$ cat config.mk
export PLATFORM = ihp-sg13g2
export DESIGN_NAME = tick_scheduler_flat
export DESIGN_NICKNAME = d
export VERILOG_FILES = /design/src/rtl/calc_pkg.sv /design/src/rtl/tick_scheduler_if.sv /design/src/rtl/tick_prescaler.sv /design/src/rtl/tick_scheduler.sv /design/src/flat_wrapper.sv
export SDC_FILE = /design/constraint.sdc
export NUM_CORES = 1
export LEC_CHECK = 0
export BUFFER_PORTS_ARGS = -buffer_cell sg13g2_buf_2
export CAP_MARGIN = 25
export CELL_PAD_IN_SITES_DETAIL_PLACEMENT = 1
export CELL_PAD_IN_SITES_GLOBAL_PLACEMENT = 1
export CORE_UTILIZATION = 35
export CTS_CLUSTER_DIAMETER = 30
export DETAILED_ROUTE_END_ITERATION = 12
export PLACE_DENSITY_LB_ADDON = 0.1
export SYNTH_ARGS = -nofsm -noshare
export SYNTH_HDL_FRONTEND = slang
export SYNTH_SLANG_ARGS = --single-unit
$ cat constraint.sdc
create_clock -name clk -period 1.84 [get_ports clk]
set_clock_uncertainty 0.05 [all_clocks]
set_input_delay 0.368 -clock clk [delete_from_list [all_inputs] [get_ports clk]]
set_output_delay 0.368 -clock clk [all_outputs]
set_load 0.02 [all_outputs]
$ cat src/rtl/calc_pkg.sv
// Shared calculator timing definitions: clock rate, default prescale,
// channel index map and the config FSM state type.
package calc_pkg;

    localparam int CLK_HZ           = 100_000_000;
    localparam int BASE_DIV_DEFAULT = 100_000;

    localparam int CH_DISPLAY  = 0;
    localparam int CH_DEBOUNCE = 1;
    localparam int CH_BLINK    = 2;
    localparam int CH_SAMPLE   = 3;

    typedef enum logic {
        IDLE  = 1'b0,
        APPLY = 1'b1
    } cfg_state_e;

endpackage

$ cat src/rtl/tick_scheduler_if.sv
// Channel configuration port. A write transfers on the clk edge where
// cfg_valid && cfg_ready are both high; the master holds cfg_ch, cfg_period
// and cfg_en stable while cfg_valid is high, and cfg_ready never depends
// combinationally on cfg_valid.
interface tick_scheduler_if #(
    parameter int N_CH = 4,
    parameter int CH_W = 16
) ();
    localparam int CH_IDX_W = $clog2(N_CH);

    logic                cfg_valid;
    logic                cfg_ready;
    logic [CH_IDX_W-1:0] cfg_ch;
    logic [CH_W-1:0]     cfg_period;
    logic                cfg_en;

    modport master (
        output cfg_valid, cfg_ch, cfg_period, cfg_en,
        input  cfg_ready
    );

    modport slave (
        input  cfg_valid, cfg_ch, cfg_period, cfg_en,
        output cfg_ready
    );
endinterface

$ cat src/rtl/tick_prescaler.sv
// Base prescaler: free-running 0..BASE_DIV-1 counter with a registered
// one-clk strobe, first high BASE_DIV clks after reset is released.
module tick_prescaler #(
    parameter int BASE_DIV = calc_pkg::BASE_DIV_DEFAULT
) (
    input  logic clk,
    input  logic rst,
    output logic base_tick
);
    localparam int              CNT_W = $clog2(BASE_DIV);
    localparam logic [CNT_W-1:0] LAST = CNT_W'(BASE_DIV - 1);

    logic [CNT_W-1:0] count_q, count_d;
    logic             base_tick_q, base_tick_d;

    // Next count wraps at LAST; the strobe registers the wrap cycle.
    always_comb begin
        count_d     = (count_q == LAST) ? '0 : count_q + 1'b1;
        base_tick_d = (count_q == LAST);
    end

    // Counter and strobe registers.
    always_ff @(posedge clk) begin
        if (rst) begin
            count_q     <= '0;
            base_tick_q <= 1'b0;
        end else begin
            count_q     <= count_d;
            base_tick_q <= base_tick_d;
        end
    end

    assign base_tick = base_tick_q;
endmodule

$ cat src/rtl/tick_scheduler.sv
// Multi-channel tick scheduler: each channel emits a one-clk strobe every
// P base ticks. Config writes are serialised by a small FSM so a channel
// is never rewritten in a cycle where it could advance.
module tick_scheduler
    import calc_pkg::*;
#(
    parameter int BASE_DIV = BASE_DIV_DEFAULT,
    parameter int N_CH     = 4,
    parameter int CH_W     = 16
) (
    input  logic             clk,
    input  logic             rst,
    tick_scheduler_if.slave  cfg,
    output logic             base_tick,
    output logic [N_CH-1:0]  tick,
    output logic [N_CH-1:0]  ch_active,
    output cfg_state_e       dbg_state
);
    localparam int CH_IDX_W = $clog2(N_CH);

    cfg_state_e          state_q;
    logic                cfg_ready_q;
    logic [CH_IDX_W-1:0] lat_ch_q;
    logic [CH_W-1:0]     lat_period_q;
    logic                lat_en_q;

    logic [CH_W-1:0] period_q [N_CH];
    logic [CH_W-1:0] period_d [N_CH];
    logic [CH_W-1:0] cnt_q    [N_CH];
    logic [CH_W-1:0] cnt_d    [N_CH];
    logic [N_CH-1:0] en_q, en_d;
    logic [N_CH-1:0] tick_q, tick_d;
    logic [N_CH-1:0] active_q, active_d;

    logic apply_now;
    logic lat_ch_ok;

    tick_prescaler #(.BASE_DIV(BASE_DIV)) u_prescaler (
        .clk       (clk),
        .rst       (rst),
        .base_tick (base_tick)
    );

    // The write waits out any base_tick cycle; an out-of-range channel
    // index completes the handshake but touches nothing.
    assign apply_now = (state_q == APPLY) && !base_tick;
    assign lat_ch_ok = (int'(lat_ch_q) < N_CH);

    // Config FSM: latch on transfer, then apply on the first quiet cycle.
    always_ff @(posedge clk) begin
        if (rst) begin
            state_q      <= IDLE;
            cfg_ready_q  <= 1'b1;
            lat_ch_q     <= '0;
            lat_period_q <= '0;
            lat_en_q     <= 1'b0;
        end else begin
            case (state_q)
                IDLE: begin
                    if (cfg.cfg_valid && cfg_ready_q) begin
                        lat_ch_q     <= cfg.cfg_ch;
                        lat_period_q <= cfg.cfg_period;
                        lat_en_q     <= cfg.cfg_en;
                        state_q      <= APPLY;
                        cfg_ready_q  <= 1'b0;
                    end
                end
                APPLY: begin
                    if (!base_tick) begin
                        state_q     <= IDLE;
                        cfg_ready_q <= 1'b1;
                    end
                end
            endcase
        end
    end

    // Per-channel next state: config write, idle hold, or base-tick count.
    always_comb begin
        for (int i = 0; i < N_CH; i++) begin
            period_d[i] = period_q[i];
            en_d[i]     = en_q[i];
            cnt_d[i]    = cnt_q[i];
            tick_d[i]   = 1'b0;
            active_d[i] = en_q[i] && (period_q[i] != '0);
            if (apply_now && lat_ch_ok && (int'(lat_ch_q) == i)) begin
                period_d[i] = lat_period_q;
                en_d[i]     = lat_en_q;
                cnt_d[i]    = '0;
            end else if (!active_d[i]) begin
                cnt_d[i] = '0;
            end else if (base_tick) begin
                if (cnt_q[i] == period_q[i] - 1'b1) begin
                    cnt_d[i]  = '0;
                    tick_d[i] = 1'b1;
                end else begin
                    cnt_d[i] = cnt_q[i] + 1'b1;
                end
            end
        end
    end

    // Channel registers.
    always_ff @(posedge clk) begin
        if (rst) begin
            for (int i = 0; i < N_CH; i++) begin
                period_q[i] <= '0;
                cnt_q[i]    <= '0;
            end
            en_q     <= '0;
            tick_q   <= '0;
            active_q <= '0;
        end else begin
            period_q <= period_d;
            cnt_q    <= cnt_d;
            en_q     <= en_d;
            tick_q   <= tick_d;
            active_q <= active_d;
        end
    end

    assign cfg.cfg_ready = cfg_ready_q;
    assign tick          = tick_q;
    assign ch_active     = active_q;
    assign dbg_state     = state_q;
endmodule
$ cat src/flat_wrapper.sv
// flat-port wrapper written by rule: the top's interface ports become plain ports
module tick_scheduler_flat import calc_pkg::*;
#(
    parameter int BASE_DIV = BASE_DIV_DEFAULT,
    parameter int N_CH     = 4,
    parameter int CH_W     = 16
)
  (clk, rst, base_tick, tick, ch_active, dbg_state, cfg_cfg_valid, cfg_cfg_ch, cfg_cfg_period, cfg_cfg_en, cfg_cfg_ready);
  tick_scheduler_if #(.N_CH(N_CH), .CH_W(CH_W)) cfg_i ();
  input  logic clk;
  input  logic rst;
  output logic base_tick;
  output logic [N_CH-1:0] tick;
  output logic [N_CH-1:0] ch_active;
  output cfg_state_e dbg_state;
  input wire logic [$bits(cfg_i.cfg_valid)-1:0] cfg_cfg_valid;
  input wire logic [$bits(cfg_i.cfg_ch)-1:0] cfg_cfg_ch;
  input wire logic [$bits(cfg_i.cfg_period)-1:0] cfg_cfg_period;
  input wire logic [$bits(cfg_i.cfg_en)-1:0] cfg_cfg_en;
  output wire logic [$bits(cfg_i.cfg_ready)-1:0] cfg_cfg_ready;
  assign cfg_i.cfg_valid = cfg_cfg_valid;
  assign cfg_i.cfg_ch = cfg_cfg_ch;
  assign cfg_i.cfg_period = cfg_cfg_period;
  assign cfg_i.cfg_en = cfg_cfg_en;
  assign cfg_cfg_ready = cfg_i.cfg_ready;
  tick_scheduler #(.BASE_DIV(BASE_DIV), .N_CH(N_CH), .CH_W(CH_W)) u_core (.clk(clk), .rst(rst), .cfg(cfg_i), .base_tick(base_tick), .tick(tick), .ch_active(ch_active), .dbg_state(dbg_state));
endmodule
==> results.cfg, run 1 <==
[routing]
first_iter_violations = 336
num_vias = 8143
wl_um = 36500
dr.pass1.iters = 4
drc = 0
ant_nets = 0
wire_per_inst_um = 25.0
vias_per_cell = 5.58

[setup_path]
required_ps = 2050
max_stage_delay_ps = 230
crit_top_cell = nand3_1
crit_chain = nor4_2 -> buf_1 -> nand3_1 -> or4_1 -> nand3_1 -> and4_1 -> buf_2 -> and3_1
worst_path_max_delay_cell = dfrbpq_1
start_kind = flop
cp_max_fo = 8
crit_family = simple AND/OR/NAND/NOR gates
arrival_ps = 1870
critPathKind = flop to flop
end_kind = flop
worst-path-buf-inv = 2

[pwr]
power_density_nw_per_um2 = 439
switching_share = 0.161
vdd_ir_drop_max_uv = 9600
leakagePower_nw = 1940
comb_power_share = 0.025
power.total_w = 0.00954
p_sw_w = 0.00154
p_int_w = 0.00799
clockPowerShare = 0.413
p_seq_frac = 0.562

[synth]
synth-seq-area-share = 0.465
syn_area_per_cell_um2 = 15.7
yosys.area.top_type_share = 0.465
synth_ff_type = dfrbpq_1
synthTopCellsByCount = nand2_1, dfrbpq_1, a21oi_1
yosysTopAreaCell = dfrbpq_1
syn_inst = 1200
synth-seq-cells = 179
mappedNetlistArea_um2 = 18800
synth.most_common_cell = nand2_1
yosys-top-cells-area = dfrbpq_1, nand2_1, xnor2_1, a21oi_1, xor2_1
yosysWarnings = 1
synth_cell_types = 34

[die]
coreArea_um2 = 53300
taps = 0
die_h_um = 267
fp.dieW_um = 267
die_area_um2 = 71300
initial_core_util = 0.353
ioPinCount = 33
rows = 61

[finish]
nets = 1471
fill_cells = 3763
drive_above_1_share = 0.0890
antennaDiodeCount = 0
stdcell_count = 1460
area_growth_pct = 15.2

[global_routing]
grtUsageTotal = 0.0678
grt_max_degree = 17
gr-total-overflow = 0
grt_pass1_vias = 8912
grt_pass1_wl_um = 58000
antenna_found_initial = 0

[cts]
clkLatencyLatePin_ps = 380
cts-root-buf = buf_8
holdBufCountCts = 0
cts_tree = built
cts.sinks = 179
clkTransAtPathRegs_ps = 30
htreeDepth = 5
clock_path_buffers = 3
cts_made_buffers = 49

[sta]
drv_slew = 0
fin_crit_sh = 0.900
setup_viol = 0
tns_ps = 0
tightest_slew_ps = 327
setup_slack_ps = 184
fanout_violations = 1
hold_violations = 0
fin_crit_ps = 1660
grt_setup_unrepaired = no
slew_headroom = 0.869
fmax_ghz = 0.604

[placed_design]
dpl.hpwl_um = 27400
pre_cts_slack_ps = 79.9
dp_cells = 1393
gp_congestion = 0.471
portBuffers = 32

[run_status]
status = finished, violations left
violations = fanout limit

[run]
maxCapViolCount = 0

[min_path]
hp-class = primary input to flop
## power groups by stage
stage | combinational, W | clock [W] | sequential [W]
floorplan | 0.000167 | 0 | 0.00539
global route | 0.000269 | 0.00421 | 0.00537
finish | 0.000234 | 0.00394 | 0.00536
CTS | 0.000232 | 0.00403 | 0.00536
detailed placement | 0.000231 | 0 | 0.00541
global placement | 0.000229 | 0 | 0.00541
## layer usage
metal / track usage / part of all wire / wire (µm)
Metal5: 0 / 0 / 0
Metal4: 0 / 0.0059 / 215
Metal3: 0.110 / 0.45 / 16400
Metal2: 0.166 / 0.55 / 19900
## area by class of cell
class,instances,area [µm²],share of cell area
clock buffer,49,1500,0.0693
clock inverter,13,70.8,0.00326
inverter,24,131,0.00602
multi-input combinational,890,8920,0.411
sequential,179,8770,0.404
tie,179,1300,0.0598
timing repair buffer,126,1030,0.0472
## worst reg2reg max path, delay by kind of cell, from the launching register on
family	cells	stage delay, ps
flip-flops	1	230
AND/OR/NAND/NOR	6	920
buffers and inverters	2	350
## cell families after synthesis
family / count (synthesis) / share of synthesized area
xor gates and xnor gates: 133 / 0.102
other: 1 / 0.000385
DFF: 179 / 0.465
buffers and inverters: 130 / 0.0624
muxes: 9 / 0.00866
and+or+nand+nor: 576 / 0.268
AOI/OAI and AO/OA: 172 / 0.0924
## state kept, by name, summed over array words and instances (netlist names), 2 cells and up
name,flops
u_core.cnt_q,64
u_core.period_q,64
u_core.u_prescaler.count_q,17
u_core.lat_period_q,16
u_core.ch_active,4
u_core.en_q,4
u_core.tick,4
u_core.lat_ch_q,2
## worst paths after layout
kind                       startpoint                endpoint  slack [ps]  cells after the start
setup / recovery  u_core.period_q[48]          u_core.tick[0]         180                      8
hold / removal      cfg_cfg_period[5]  u_core.lat_period_q[5]         110                      3
hold reg to reg        u_core.en_q[2]          u_core.en_q[2]         250                      2
setup reg to reg  u_core.period_q[48]          u_core.tick[0]         180                      8
## per-stage QoR
step,hold slack (ps),area (µm²),util
floorplan,208,20100,-
global placement,239,20100,0.376
detailed placement,244,20100,0.376
CTS,87.7,21600,0.406
global route,87.4,21700,0.407
finish,113,21700,0.407
## what timing repair did
item / in CTS / in global routing
endpoints found under the setup margin: 0 / 44
setup buffers: 0 / 5
gates resized for setup: 0 / 3
## cells in the final DEF, fill, tap and decap left out, types with 37 or more instances in the layout
cell type,netlist,routed
nand2_1,250,250
dfrbpq_1,179,179
tiehi,1,179
a21oi_1,110,110
buf_1,79,79
xnor2_1,72,72
nor2_1,61,61
xor2_1,61,61
nor3_1,47,47
buf_2,10,44
nor2b_1,41,41
inv_1,24,37
No activity file was read; power rests on OpenSTA's default activity.
==> run 2: changes to the inputs <==
--- a/config.mk
+++ b/config.mk
@@ -9,6 +9,7 @@
 export CAP_MARGIN = 25
 export CELL_PAD_IN_SITES_DETAIL_PLACEMENT = 1
 export CELL_PAD_IN_SITES_GLOBAL_PLACEMENT = 1
+export CORE_ASPECT_RATIO = 1.25
 export CORE_UTILIZATION = 35
 export CTS_CLUSTER_DIAMETER = 30
 export DETAILED_ROUTE_END_ITERATION = 12
==> results.cfg, run 2 (synthesis results as in run 1) <==
[min_path]
holdPathEnd = u_core.lat_period_q[14]
hp-class = primary input to flop
holdPathStages = 3
min_from = cfg_cfg_period[14]

[run_status]
violations = fanout limit
status = finished, violations left

[setup_path]
crit_top_cell = nand4_1
worst_path_max_delay_cell = nor4_1
cp_max_fo = 6
r2r-end = u_core.cnt_q[59]
arrival_ps = 1890
max_stage_delay_ps = 240
r2r_setup_slack_ps = 160
reg2reg_depth = 9
critPathKind = flop to flop
start_kind = flop
worst-path-buf-inv = 3
required_ps = 2050
crit_family = simple AND/OR/NAND/NOR gates
worst-path-stages = 9
crit_chain = nor4_1 -> nand4_1 -> buf_1 -> o21ai_1 -> nand4_1 -> a22oi_1 -> buf_8 -> buf_2 -> a21oi_2
r2r-start = u_core.period_q[52]
end_kind = flop

[finish]
nets = 1471
area_growth_pct = 15.2
reg.largest.list = u_core.cnt_q: 64 flops, u_core.period_q: 64 flops, u_core.u_prescaler.count_q: 17 flops
seqCellArea_um2 = 8770
multi_input_area_um2 = 8900
drive_above_1_share = 0.0890
antennaDiodeCount = 0
final_common_cell = nand2_1
finalCoreUtilization = 0.408
fill_cells = 3790
final_cell_mix = nand2_1, dfrbpq_1, tiehi, a21oi_1, buf_1

[cts]
cts-root-buf = buf_8
cts_tree = built
htreeDepth = 5
cts_made_buffers = 49
holdBufCountCts = 0
clkLatencyLatePin_ps = 380
cts.sinks = 179
clkTransAtPathRegs_ps = 30
clock_path_buffers = 3

[global_routing]
antenna_found_initial = 0
grt_max_degree = 17
grt_pass1_vias = 8606
grt_pass1_wl_um = 57100
grtUsageTotal = 0.0685
gr-total-overflow = 0

[sta]
tightest_slew_ps = 340
fin_crit_sh = 0.914
hold_violations = 0
drv_slew = 0
setup_viol = 0
setup_slack_ps = 159
slew_headroom = 0.864
fmax_ghz = 0.595
fanout_violations = 1
fin_crit_ps = 1680

[run]
maxCapViolCount = 0

[routing]
first_iter_violations = 303
num_vias = 8119
dr.pass1.iters = 4
vias_per_cell = 5.56
wl_um = 35900
wire_per_inst_um = 24.6
ant_nets = 0
drc = 0

[pwr]
leakagePower_nw = 1920
power_density_nw_per_um2 = 437
vdd_ir_drop_max_uv = 12500

[placed_design]
pre_cts_slack_ps = 85.3
gp_congestion = 0.439
dpl.hpwl_um = 27500
portBuffers = 32

[die]
die_area_um2 = 71400
ioPinCount = 33
die_h_um = 294
coreArea_um2 = 53200
fp.dieW_um = 243
rows = 68
taps = 0
initial_core_util = 0.354
[run 2: cell count changes in the layout (fill, tap and decap cells not counted)]
cell | previous run | this run
nor4_1 | 25 | 27
nor4_2 | 9 | 7
and4_1 | 11 | 10
and4_2 | 0 | 1
buf_1 | 79 | 78
buf_4 | 2 | 3
[run 2: worst max path at each step]
stage	slack (ps)	to	start
3_3_place_gp	100	u_core.cnt_q[46]	u_core.period_q[33]
5_1_grt	-1	u_core.cnt_q[59]	u_core.period_q[52]
6_report	160	u_core.cnt_q[59]	u_core.period_q[52]
3_5_place_dp	90	u_core.cnt_q[33]	u_core.period_q[33]
4_1_cts	90	u_core.cnt_q[17]	u_core.period_q[16]
2_1_floorplan	300	u_core.cnt_q[56]	u_core.period_q[48]
[run 2: cell type report]
cell class,instances,share of cell area
tie,179,0.0599
timing repair buffer,126,0.0476
clock inverter,13,0.00326
inverter,24,0.00602
sequential,179,0.404
clock buffer,49,0.0693
multi-input combinational,890,0.410
[run 2: power breakdown]
group | internal (W) | switching (W) | total [W]
sequential | 0.00532 | 0.0000480 | 0.00537
combinational | 0.0000751 | 0.000158 | 0.000233
clock | 0.00260 | 0.00129 | 0.00389
[run 2: repair_timing]
item	CTS	global route
setup buffers	0	7
setup endpoints to repair	0	48
resized for setup	0	3
[run 2: tightest hold or removal path: stages]
cell and delay [ps]:
buf_2 60, nand2_1 30, a21oi_1 50
[run 2: per-layer routing]
layer,vias up,routed length [µm],global-route usage
Metal4,0,523,0.000183
Metal1,4499,-,-
Metal3,56,13900,0.0975
Metal5,-,0,0
Metal2,3564,21500,0.185
[run 2: through the flow]
stage	hold WS (ps)	TNS (ps)	instances	area [µm²]	total power [W]
2_1_floorplan	208	0	1378	20100	0.00555
3_3_place_gp	240	0	1391	20100	0.00564
3_5_place_dp	243	0	1391	20100	0.00564
4_1_cts	80.8	0	1453	21600	0.00958
5_1_grt	77.4	-1.40	1460	21700	0.00979
6_report	112	0	1460	21700	0.00949
==> run 3: changes to the inputs <==
--- a/config.mk
+++ b/config.mk
@@ -10,7 +10,7 @@
 export CELL_PAD_IN_SITES_DETAIL_PLACEMENT = 1
 export CELL_PAD_IN_SITES_GLOBAL_PLACEMENT = 1
 export CORE_ASPECT_RATIO = 1.25
-export CORE_UTILIZATION = 35
+export CORE_UTILIZATION = 28
 export CTS_CLUSTER_DIAMETER = 30
 export DETAILED_ROUTE_END_ITERATION = 12
 export PLACE_DENSITY_LB_ADDON = 0.1
==> results.cfg, run 3 (synthesis results as in run 1) <==
[run_status]
status = finished, violations left
violations = fanout limit

[finish]
antennaDiodeCount = 0
final_common_cell = nand2_1
reg.largest.list = u_core.cnt_q: 64 flops, u_core.period_q: 64 flops, u_core.u_prescaler.count_q: 17 flops
nets = 1469
area_growth_pct = 18.8
drive_above_1_share = 0.0857
final_cell_mix = nand2_1, dfrbpq_1, tiehi, a21oi_1, buf_1

[die]
die_h_um = 325
initial_core_util = 0.284
ioPinCount = 33
rows = 76
coreArea_um2 = 66500
die_area_um2 = 86800
taps = 0
fp.dieW_um = 267

[placed_design]
portBuffers = 32
gp_congestion = 0.442
dpl.hpwl_um = 29200
pre_cts_slack_ps = 109

[cts]
cts_made_buffers = 49
cts.sinks = 179
clkTransAtPathRegs_ps = 20
cts_tree = built
cts-root-buf = buf_16
htreeDepth = 5
clkLatencyLatePin_ps = 300
clock_path_buffers = 3
holdBufCountCts = 0

[sta]
fmax_ghz = 0.588
hold_violations = 0
setup_viol = 0
slew_headroom = 0.861
fin_crit_ps = 1700
fin_crit_sh = 0.924
setup_slack_ps = 139
grt_setup_unrepaired = no
tns_ps = 0
fanout_violations = 1
hold_slack_ps = 197
tightest_slew_ps = 350
drv_slew = 0

[global_routing]
grt_pass1_vias = 8776
grt_pass1_wl_um = 60300
grtUsageTotal = 0.0595
gr-total-overflow = 0
antenna_found_initial = 0
grt_max_degree = 17

[setup_path]
r2r-start = u_core.period_q[7]
start_kind = flop
cp_max_fo = 7
reg2reg_depth = 7
r2r-end = u_core.cnt_q[0]
cp-startpoint = u_core.period_q[7]
required_ps = 1960
arrival_ps = 1820
end_kind = flop
critPathKind = flop to flop
r2r_setup_slack_ps = 140

[routing]
wl_um = 38400
vias_per_cell = 5.56
wire_per_inst_um = 26.3
num_vias = 8102
drc = 0
wl_metal4_um = 182
wl_metal2_um = 22800
dr.pass1.iters = 4
ant_nets = 0
dr_wl_metal3_um = 15400
first_iter_violations = 315

[run]
maxCapViolCount = 0

[min_path]
hp-class = primary input to flop
holdPathEnd = u_core.lat_period_q[13]
holdPathStages = 3
min_from = cfg_cfg_period[13]

[pwr]
power_density_nw_per_um2 = 492
leakagePower_nw = 2740
vdd_ir_drop_max_uv = 9300
-- run 3: cell types whose count changed in the layout (fill, tap and decap cells not counted), moves of 2 or more --
cell and change:
buf_1 +3, buf_16 +33, buf_2 -3, buf_4 -2
buf_8 -33
-- run 3: timing repair --
item,in CTS,in global routing
setup endpoints to repair,0,37
setup buffers,0,3
gates resized for setup,0,1
-- run 3: per-stage QoR --
stage	std cells	total power, W	area, µm²	utilization
2_1_floorplan	1378	0.00555	20100	-
3_3_place_gp	1393	0.00565	20100	0.302
3_5_place_dp	1393	0.00565	20100	0.302
4_1_cts	1455	0.0111	22400	0.336
5_1_grt	1458	0.0114	22400	0.337
6_report	1458	0.0110	22400	0.337
-- run 3: cell type report --
cell class / instances / area (µm²)
clock buffer: 49 / 2220
timing repair buffer: 124 / 998
sequential: 179 / 8770
tie: 179 / 1300
fill: 4754 / 44100
multi-input combinational: 890 / 8910
inverter: 24 / 131
clock inverter: 13 / 70.8
-- run 3: worst max-delay path, stage by stage, from the launching register on --
cell      delay [ps]
dfrbpq_1         210
nor4_1           310
nand4_1          250
xnor2_1          140
o21ai_1           90
and4_1           260
buf_1            200
nor3_1            70
-- run 3: power breakdown --
group	internal, W	total [W]	switching, W
Combinational	0.0000740	0.000236	0.000162
Clock	0.00388	0.00541	0.00153
Sequential	0.00533	0.00538	0.0000509
-- run 3: layer usage --
metal	global-route usage	up-vias	share of wire
Metal1	-	4497	-
Metal2	0.160	3578	0.59
Metal3	0.0859	27	0.40
Metal4	0	0	0.0047
Metal5	0	-	0
-- run 3: worst max-delay path by stage --
stage,end,slack (ps),cells after the start
final,u_core.cnt_q[0],140,7
after global routing,u_core.cnt_q[49],5,8
after CTS,u_core.cnt_q[29],100,7
after detailed placement,u_core.cnt_q[29],110,7
after global placement,u_core.cnt_q[17],120,7
after floorplan,u_core.cnt_q[56],300,10
